$ cat src/rtl/conv_feed_scheduler.sv
// Sequencer feeding the 3x3 convolution datapath: captures a 4x4 byte tile and a 3x3 filter,
// clears the systolic arrays, streams skewed operands for 13 steps, drains, then pulses done.
module conv_feed_scheduler #(
    parameter int DRAIN_CYCLES = 2
) (
    input  logic         clk,
    input  logic         rst,
    input  logic         start,
    input  logic [127:0] data,
    input  logic [71:0]  filter,
    output logic         busy,
    output logic         done,
    output logic         arr_rst,
    output logic [63:0]  feed_a,
    output logic [23:0]  feed_b,
    output logic [7:0]   a1,
    output logic [7:0]   a2,
    output logic [7:0]   b1,
    output logic [7:0]   b2,
    output logic [3:0]   step
);

    typedef enum logic [2:0] {
        S_IDLE,
        S_CLR,
        S_FEED,
        S_DRAIN,
        S_DONE
    } state_t;

    localparam logic [3:0] LAST_STEP  = 4'd12;
    localparam logic [3:0] DRAIN_LAST = 4'(DRAIN_CYCLES - 1);

    state_t       r_state;
    state_t       w_state_nxt;
    logic [3:0]   r_step;
    logic [3:0]   w_step_nxt;
    logic [3:0]   r_drain;
    logic [3:0]   w_drain_nxt;
    logic         w_capture;
    logic [127:0] r_data;
    logic [71:0]  r_filter;

    logic [63:0]  w_feed_a;
    logic [23:0]  w_feed_b;
    logic [7:0]   w_a1;
    logic [7:0]   w_a2;
    logic [7:0]   w_b1;
    logic [7:0]   w_b2;

    function automatic logic [7:0] tile_byte(input logic [127:0] d, input logic [3:0] k);
        return d[{k, 3'b000} +: 8];
    endfunction

    // Filter rows go out highest column first, so lane 0 carries F[r][2].
    function automatic logic [23:0] row_reversed(input logic [23:0] row);
        return {row[7:0], row[15:8], row[23:16]};
    endfunction

    // 2x2 weight schedule: F[2-k/4][2-k%4], with a bubble every fourth step and after step 11.
    function automatic logic [7:0] pick_b1(input logic [71:0] f, input logic [3:0] k);
        logic [3:0] idx;
        if (k >= 4'd12 || k[1:0] == 2'd3) begin
            return 8'd0;
        end
        idx = 4'd8 - (4'd3 * {2'b00, k[3:2]}) - {2'b00, k[1:0]};
        return f[{idx, 3'b000} +: 8];
    endfunction

    always_comb begin
        w_state_nxt = r_state;
        w_step_nxt  = 4'd0;
        w_drain_nxt = 4'd0;
        w_capture   = 1'b0;
        case (r_state)
            S_IDLE: begin
                if (start) begin
                    w_state_nxt = S_CLR;
                    w_capture   = 1'b1;
                end
            end
            S_CLR: begin
                w_state_nxt = S_FEED;
            end
            S_FEED: begin
                if (r_step == LAST_STEP) begin
                    w_state_nxt = S_DRAIN;
                end else begin
                    w_step_nxt = r_step + 4'd1;
                end
            end
            S_DRAIN: begin
                if (r_drain == DRAIN_LAST) begin
                    w_state_nxt = S_DONE;
                end else begin
                    w_drain_nxt = r_drain + 4'd1;
                end
            end
            S_DONE: begin
                w_state_nxt = S_IDLE;
            end
            default: begin
                w_state_nxt = S_IDLE;
            end
        endcase
    end

    // Operands are computed for the upcoming step so every output leaves a flop.
    always_comb begin
        w_feed_a = 64'd0;
        w_feed_b = 24'd0;
        w_a1     = 8'd0;
        w_a2     = 8'd0;
        w_b1     = 8'd0;
        w_b2     = 8'd0;
        if (w_state_nxt == S_FEED) begin
            case (w_step_nxt)
                4'd0: begin
                    w_feed_a = r_data[63:0];
                    w_feed_b = row_reversed(r_filter[71:48]);
                end
                4'd1: begin
                    w_feed_a = r_data[95:32];
                    w_feed_b = row_reversed(r_filter[47:24]);
                end
                4'd2: begin
                    w_feed_a = r_data[127:64];
                    w_feed_b = row_reversed(r_filter[23:0]);
                end
                default: begin
                    w_feed_a = 64'd0;
                    w_feed_b = 24'd0;
                end
            endcase
            w_a1 = (w_step_nxt < LAST_STEP) ? tile_byte(r_data, w_step_nxt) : 8'd0;
            w_a2 = (w_step_nxt == 4'd0) ? 8'd0 : tile_byte(r_data, w_step_nxt + 4'd3);
            w_b1 = pick_b1(r_filter, w_step_nxt);
            w_b2 = (w_step_nxt >= 4'd2) ? pick_b1(r_filter, w_step_nxt - 4'd2) : 8'd0;
        end
    end

    always_ff @(posedge clk) begin
        if (rst) begin
            r_state <= S_IDLE;
            r_step  <= 4'd0;
            r_drain <= 4'd0;
            busy    <= 1'b0;
            done    <= 1'b0;
            arr_rst <= 1'b1;
            feed_a  <= 64'd0;
            feed_b  <= 24'd0;
            a1      <= 8'd0;
            a2      <= 8'd0;
            b1      <= 8'd0;
            b2      <= 8'd0;
        end else begin
            r_state <= w_state_nxt;
            r_step  <= w_step_nxt;
            r_drain <= w_drain_nxt;
            busy    <= (w_state_nxt != S_IDLE);
            done    <= (w_state_nxt == S_DONE);
            arr_rst <= (w_state_nxt == S_CLR);
            feed_a  <= w_feed_a;
            feed_b  <= w_feed_b;
            a1      <= w_a1;
            a2      <= w_a2;
            b1      <= w_b1;
            b2      <= w_b2;
        end
    end

    // Operand snapshot; only the accepted start loads it, so later input changes are invisible.
    always_ff @(posedge clk) begin
        if (w_capture) begin
            r_data   <= data;
            r_filter <= filter;
        end
    end

    assign step = r_step;

endmodule

$ cat config.mk
export PLATFORM = asap7
export DESIGN_NAME = conv_feed_scheduler
export DESIGN_NICKNAME = d
export VERILOG_FILES = /design/src/rtl/conv_feed_scheduler.sv
export SDC_FILE = /design/constraint.sdc
export NUM_CORES = 1
export LEC_CHECK = 0
export ABC_CLOCK_PERIOD_IN_PS = 624
export BUFFER_PORTS_ARGS = -buffer_cell BUFx2_ASAP7_75t_R
export CAP_MARGIN = 10
export CELL_PAD_IN_SITES_DETAIL_PLACEMENT = 1
export CELL_PAD_IN_SITES_GLOBAL_PLACEMENT = 1
export CORE_ASPECT_RATIO = 0.6
export CORE_UTILIZATION = 48
export CORNER = TC
export DETAILED_ROUTE_END_ITERATION = 10
export PLACE_DENSITY = 0.88
export SLEW_MARGIN = 40
export SYNTH_ARGS = -nofsm -noshare
export SYNTH_HDL_FRONTEND = slang
export SYNTH_SLANG_ARGS = --single-unit
$ cat constraint.sdc
# times in ps, capacitances in fF
create_clock -name clk -period 624 [get_ports clk]
set_input_delay 62.4 -clock clk [delete_from_list [all_inputs] [get_ports clk]]
set_output_delay 62.4 -clock clk [all_outputs]
set_load 1 [all_outputs]
Word-level counts from Yosys, hierarchy flattened --
Index checks and enable logic that the tools add are counted.
Storage, ports and cells: output and inout bits 127, register bits 334, logic and storage cells 76
Operators by class: bitwise gates (word level) 4, order comparisons 4, $add $sub $neg 8, equal/unequal tests 12, multiply operators 2, reduce and logical (&&, ||, !) cells 10, shift operators 4, multiplexer cells 18
Operators with widths (number):
- 128-bit by 8-bit indexed part select with 8-bit output | 2
- 64-bit one-hot mux with 3 select lines | 1
- 72-bit by 8-bit indexed part select with 8-bit output | 2
- 24-bit one-hot mux with 3 select lines | 1
- 8-bit two-way mux | 4
- 3-bit one-hot mux with 4 select lines | 1
- 3-bit OR reduction | 4
- 3-bit by 2-bit == test with 1-bit output (second input constant) | 3
- 3-bit two-way mux | 3
- 4-bit by 1-bit adder with 4-bit output (second input constant) | 2
- 4-bit by 1-bit == test with 1-bit output (second input constant) | 2
- 4-bit >= comparator (second input constant) | 2
- 2-bit by 2-bit multiplier with 4-bit output (first input constant) | 2
- 4-bit two-way mux | 2
- 4-bit by 2-bit subtractor with 4-bit output | 2
- 4-bit subtractor (first input constant) | 2
- 3-bit by 1-bit == test with 1-bit output (second input constant) | 2
- 1-bit two-way mux | 6
- 4-bit by 2-bit adder with 4-bit output (second input constant) | 1
- 2-bit == test (second input constant) | 2
- 4-bit by 2-bit == test with 1-bit output (second input constant) | 1
- 4-bit == test (second input constant) | 1
- 4-bit by 2-bit >= comparator with 1-bit output (second input constant) | 1
- 4-bit zero test | 1
- other kinds (8) | 12

Logic depth before layout (Yosys ltp) --
Gate-level depths: netlist (run 1).
word-level depth 9, depth in mapped cells 11, depth with buffers taken out 7

Worst setup path before layout (run 1) --
No wires, ideal clock.
kind reg-to-reg, start point register r_state[1], end point register feed_a[40], slack 272.6 ps, data arrival time 333.7 ps, cell stages (with the launch flop) 11, library setup time 17.7 ps, clock period less this slack 351.4 ps, cells stage by stage DFFHQNx1 INVx1 AND3x1 BUFx3 NAND2x1 OR3x1 BUFx3 BUFx3 BUFx2 OAI22x1 OA21x2
On the way: cells in the longest elaborated chain, start to end 5
Ends and longest elaborated chain:
- start, declared | RTL line 34 | state_t r_state;
- start signal, assigned | RTL line 157 | r_state <= w_state_nxt;
- 3-bit by 2-bit == test with 1-bit output (tied with other cells) | RTL line 75 | case (r_state)
- 3-bit one-hot mux with 4 select lines | RTL line 75
- 3-bit by 2-bit == test with 1-bit output | RTL line 116 | if (w_state_nxt == S_FEED) begin
- 1-bit inverter (no source line)
- 2-bit OR reduction (no source line)
- end signal, assigned | RTL line 163 | feed_a <= w_feed_a;
- end, declared | RTL line 14 | output logic [63:0] feed_a,
Parallel ways exist; a longest one is shown, timed or not. A chain may end at the register's enable or synchronous reset.

Worst setup path in the final report (run 1) --
start point register r_state[1], end point register feed_a[25]
Same word-level chain as after synthesis.

==> results.toml, run 1 <==
[place]
place_area_um2 = 265.0
portBuffers = 329
dp_cells = 2313
gp_congestion = 0.6213
hpwl_mm = 5.932

[setup_path]
crit_arrival_ps = 570
critPathMaxFanout = 32
path_class = "reg -> reg"
cp-start-kind = "flop"
reg2regPathDepth = 8
crit_path_max_incr_delay_ps = 74
r2r_start = "r_state[1]"
required_ps = 698
r2r_end = "feed_a[25]"
endpoint_kind = "flop"
cp_slowest_cell = "AND3x1"
path_cells = "INVx1, AND3x1, NAND2x1, OR3x1, BUFx6f, BUFx24, OAI22x1, OA21x2"
r2r_setup_slack_ps = 128

[synthesis]
yosysMostFrequentCell = "DFFHQNx1"
syn_area_per_cell_um2 = 0.1253
synth_area_leaders = "DFFHQNx1, NOR2x1, AO21x1"
postSynthCellCount = 1967
synth_top_cell_area_share_pct = 39.41
ys_ff_latch = 333
ys_top_cells_by_count = "DFFHQNx1, NOR2x1, AO21x1"
synth_area_um2 = 246.4
synth_flop_cell = "DFFHQNx1"
seq_area_frac_synth_pct = 39.41
yosysWarnings = 1
synth_nets = 2170
synth_largest_area_cell = "DFFHQNx1"
async_flop_share_pct = 0
synth_cell_types = 36

[sta]
post-route-min-period_ps = 496.0
finClkSkew_ps = 11.01
clock.fmax_mhz = 2016
rsz0062_at_grt = "no"
whs_ps = 5.494
worst_pin_slew_ps = 193.0
relSlewSlack_pct = 39.67
finalMaxSlewViolations = 0
fin_crit_sh_pct = 79.49
setup_tns_ps = 0
setup_viol = 0
finalHoldViolCount = 0

[drt]
drt_iter0_markers = 728
wl_m3_mm = 3.660
ant_nets = 0
m4_length_mm = 1.612
drt-total-wl_mm = 8.617
wl_per_cell_um = 3.369
wl_m2_mm = 2.957
drc = 0
drt_first_pass_iters = 5
viasPerCell = 8.378
vias = 21430

[cts]
numCtsBuffers = 18
cts_tree = "built"
clock-sinks = 333
clock_latency_ps = 93
htree_num_levels = 1
clock_path_buffers = 3
cts_root_buf = "BUFx8"
clkTransAtPathRegs_ps = 22

[die]
pin_count = 330
die_area_um2 = 610.9
rows = 64
coreArea_um2 = 504.8
start_util_pct = 48.81
die_w_um = 31.25
die_y_um = 19.55

[hold_path]
worstHoldPathType = "in -> reg"
hp-start = "data[54]"
min_path_cells = 3
hold_path_end = "r_data[54]"

[power_and_ir_drop]
power_per_cell_area_nw_per_um2 = 6398
p_leak_uw = 0.2639
p_int_uw = 1259
netSwitchingPower_uw = 609.3
power_frac_seq_pct = 49.3
pwr-share-comb_pct = 23.5
peakVddDrop_mv = 2.823
power_frac_clock_pct = 27.2
swShare_pct = 32.62

[final_layout]
fin_nets = 2588
finalInstanceArea_um2 = 292.0
n_antenna_cell = 0
areaGrowthSynthToFinish_pct = 18.50
drive_above_1_share_pct = 36.59
stdcell_count = 2558
final_core_util_pct = 57.84

[grt]
grt_first_pass_wirelength_mm = 12.03
grt_use_total_pct = 16.19
grt-ovfl-total = 0
grt_pass1_vias = 19260
grt_max_degree = 153

[run_status]
outcome = "finished clean"

[job]
drv_cap = 0
[what timing repair did]
action                     in CTS  in global routing
resized for setup               0                  0
setup endpoints to repair       0                  0
hold buffers                  200                  0
hold endpoints to repair      200                  0
setup buffers                   0                  0
[flip-flops by register name (all words and copies together), names as in the netlist]
name      flops
r_data      128
r_filter     72
feed_a       64
feed_b       24
a1            8
a2            8
b1            8
b2            8
r_drain       4
step          4
r_state       2
arr_rst       1
busy          1
done          1
[kinds of logic (layout without fill, tap and decap cells)]
kind of cell,after synthesis,count (layout),share of synthesized area (%)
xor+xnor,5,5,0.3314
buf+inv,360,790,8.811
flops,333,333,39.41
compound gates,704,704,30.77
simple gates,565,565,20.68
[metal layers]
metal  global-route usage, %  vias to the layer above  part of all wire (%)
M7                         0                        -                     0
M6                         0                        0                  0.15
M5                     3.786                        8                   4.3
M4                     9.413                      354                    19
M3                     28.58                     2313                    42
M2                     38.11                    11170                    34
M1                         -                     7587                     -
[worst max-delay path: cells and delay by family, from the launching register on]
family          cells  cell delay, ps
buf+inv             3             112
compound gates      2              60
flops               1              73
simple gates        3             195
[cells in the final DEF (no fill, tap or decap), types with 19 or more instances in the layout]
cell type,count
BUFx2,530
DFFHQNx1,331
NOR2x1,304
AO21x1,288
INVx1,188
OA21x2,127
NAND2x1,96
OAI22x1,95
OA211x2,94
AND4x1,68
OR3x1,34
AND2x2,32
AOI21x1,30
AO221x1,29
BUFx16f,19
[worst max path at each step]
stage / to / slack (ps) / cells past startpoint / startpoint
3_5_place_dp: a1[2] / 150 / 9 / step[2]
2_1_floorplan: feed_a[40] / 273 / 10 / r_state[1]
5_1_grt: feed_a[25] / 119 / 8 / r_state[1]
6_report: feed_a[25] / 128 / 8 / r_state[1]
4_1_cts: a1[2] / 147 / 9 / step[2]
3_3_place_gp: feed_b[8] / 155 / 7 / r_state[1]
[through the flow]
stage,power (uW),setup WS [ps]
2_1_floorplan,1215,272.6
3_3_place_gp,1317,155.0
3_5_place_dp,1326,149.5
4_1_cts,1833,146.8
5_1_grt,1897,118.9
6_report,1868,128.0
[cell type report]
cell class | instances | area, um2
well taps | 161 | 4.695
fillers | 3715 | 212.8
clock buffers | 27 | 7.771
multi-input cells | 1274 | 127.6
clock inverters | 5 | 0.7144
inverters | 190 | 8.354
flip-flops and latches | 333 | 97.13
repair buffers | 568 | 45.71
[power by group through the flow]
stage / Sequential, uW / Combinational, uW / Clock, uW
2_1_floorplan: 875 / 339 / 0
3_5_place_dp: 932 / 395 / 0
5_1_grt: 920 / 454 / 523
6_report: 922 / 439 / 507
4_1_cts: 912 / 419 / 503
3_3_place_gp: 931 / 386 / 0
(Power assumes the default switching activity.)
==> run 2, diff against run 1 <==
Settings changed: ABC_CLOCK_PERIOD_IN_PS 624 to 420, CORE_UTILIZATION 48 to 40, PLACE_DENSITY 0.88 to 0.79.
Clock period 624 ps to 420 ps, I/O delays scaled along.
==> results.toml, run 2 (synthesis gave the netlist of run 1 again) <==
[setup_path]
r2r_setup_slack_ps = 3
required_ps = 501
critPathMaxFanout = 50
crit_arrival_ps = 498
r2r_end = "feed_b[20]"
path_class = "reg -> reg"
cp-start-kind = "flop"
reg2regPathDepth = 7
path_buf_inv = 2
path_cells = "XOR2x1, AND4x2, AO21x2, BUFx10, BUFx24, NOR2x1, OA21x2"
crit_path_max_incr_delay_ps = 85
r2r_start = "step[0]"
endpoint_kind = "flop"
cp_slowest_cell = "DFFHQNx2"
cp_top_family = "buffers and inverters"

[die]
die_y_um = 21.22
die_w_um = 34.04
start_util_pct = 40.78
coreArea_um2 = 604.2
rows = 70
die_area_um2 = 722.5
pin_count = 330

[final_layout]
reg.largest.list = "r_data: 128 flops, r_filter: 72 flops, feed_a: 64 flops"
final_core_util_pct = 51.11
top_register = "r_data"
fillCellCount = 4249
drive_above_1_share_pct = 42.46
areaGrowthSynthToFinish_pct = 25.35
stdcell_count = 2816
fin_nets = 2832
final_common_cell = "BUFx2"
mostFrequentLayoutCells = "BUFx2, DFFHQNx1, NOR2x1, AO21x1, INVx1"
n_antenna_cell = 0
largest_reg_flops = 128

[grt]
grt_pass1_vias = 20490
grt-ovfl-total = 0
grt_use_total_pct = 14.16
grt_max_degree = 160
grt_first_pass_wirelength_mm = 12.59

[drt]
drt-total-wl_mm = 8.909
vias = 22370
drt_first_pass_iters = 5
drc = 0
viasPerCell = 7.942
wl_per_cell_um = 3.164
ant_nets = 0
drt_iter0_markers = 699

[power_and_ir_drop]
p_leak_uw = 0.2767
peakVddDrop_mv = 4.427
power_per_cell_area_nw_per_um2 = 8898

[sta]
setup_viol = 0
fin_crit_sh_pct = 99.18
finClkSkew_ps = 11.36
clock.fmax_mhz = 2401
finalWorstSetupSlack_ps = 3.425
worst_pin_slew_ps = 202.1
finalMaxSlewViolations = 0
post-route-min-period_ps = 416.6
setup_tns_ps = 0
rsz0062_at_grt = "no"
relSlewSlack_pct = 36.85
finalHoldViolCount = 0

[run_status]
outcome = "finished clean"

[cts]
clkTransAtPathRegs_ps = 21
numCtsBuffers = 18
cts_tree = "built"
clock_latency_ps = 94
clock_path_buffers = 3
clock-sinks = 333
htree_num_levels = 1
cts_root_buf = "BUFx8"

[hold_path]
worstHoldPathType = "in -> reg"
min_path_cells = 4
hold_path_end = "r_filter[36]"
hp-start = "filter[36]"

[job]
drv_cap = 0

[place]
dp_cells = 2336
gp_congestion = 0.6291
portBuffers = 329
hpwl_mm = 6.126
pre_cts_ws_ps = 20.99
-- run 2: changes by cell type in the layout (fill, tap and decap cells not counted), moves of 2 or more --
| cell | previous run | this run |
|---|---|---|
| BUFx2 | 530 | 773 |
| BUFx4f | 2 | 4 |
| BUFx16f | 19 | 16 |
| BUFx12 | 3 | 0 |
| BUFx24 | 8 | 5 |
| BUFx6f | 8 | 13 |
-- run 2: final cells by class --
class / instances / area (um2) / area share, %
Clock buffer: 25 / 6.488 / 2.101
Clock inverter: 6 / 1.327 / 0.4296
Inverter: 190 / 8.354 / 2.705
Multi-Input combinational cell: 1274 / 127.6 / 41.32
Sequential cell: 333 / 97.13 / 31.45
Tap cell: 176 / 5.132 / 1.662
Timing Repair Buffer: 812 / 62.78 / 20.33
-- run 2: layer usage --
metal  vias up  wire length (um)  track usage (%)  share of wire (%)
M1        8076                 -                -                  -
M2       11930              3436            34.40                 39
M3        1987              3662            24.48                 41
M4         348              1412            7.587                 16
M5          18               354            3.129                4.0
M6           4                36           0.5323               0.40
M7           -                 6          0.06190              0.067
-- run 2: power by group --
group | total, uW | switching [uW] | internal [uW]
clock | 679 | 347 | 332
combinational | 705 | 318 | 386
sequential | 1360 | 244 | 1120
-- run 2: worst min-delay path, stage by stage --
cell and delay [ps]:
BUFx2 15, BUFx2 17, BUFx2 17, AO21x1 19
-- run 2: how the worst max path moves through the flow --
stage               depth (start not counted)    endpoint       start
detailed placement                          6       a2[7]  r_state[1]
floorplan                                  10  feed_a[40]  r_state[1]
CTS                                         6       a2[6]  r_state[1]
finish                                      7  feed_b[20]     step[0]
global route                                7  feed_b[20]     step[0]
global placement                            6       a2[2]  r_state[1]
-- run 2: timing repair --
item,4_1_cts,5_1_grt
endpoints found under the hold margin,205,3
resized for setup,0,1
setup buffers,0,0
hold buffers,440,3
setup endpoints to repair,0,27
-- run 2: through the flow --
stage	total power [uW]	hold WS, ps	cell area [um2]
2_1_floorplan	1804	50.20	246.4
3_3_place_gp	1972	66.86	266.7
3_5_place_dp	1978	67.08	266.7
4_1_cts	2713	0.02515	306.6
5_1_grt	2799	0.1469	308.8
6_report	2748	3.611	308.8
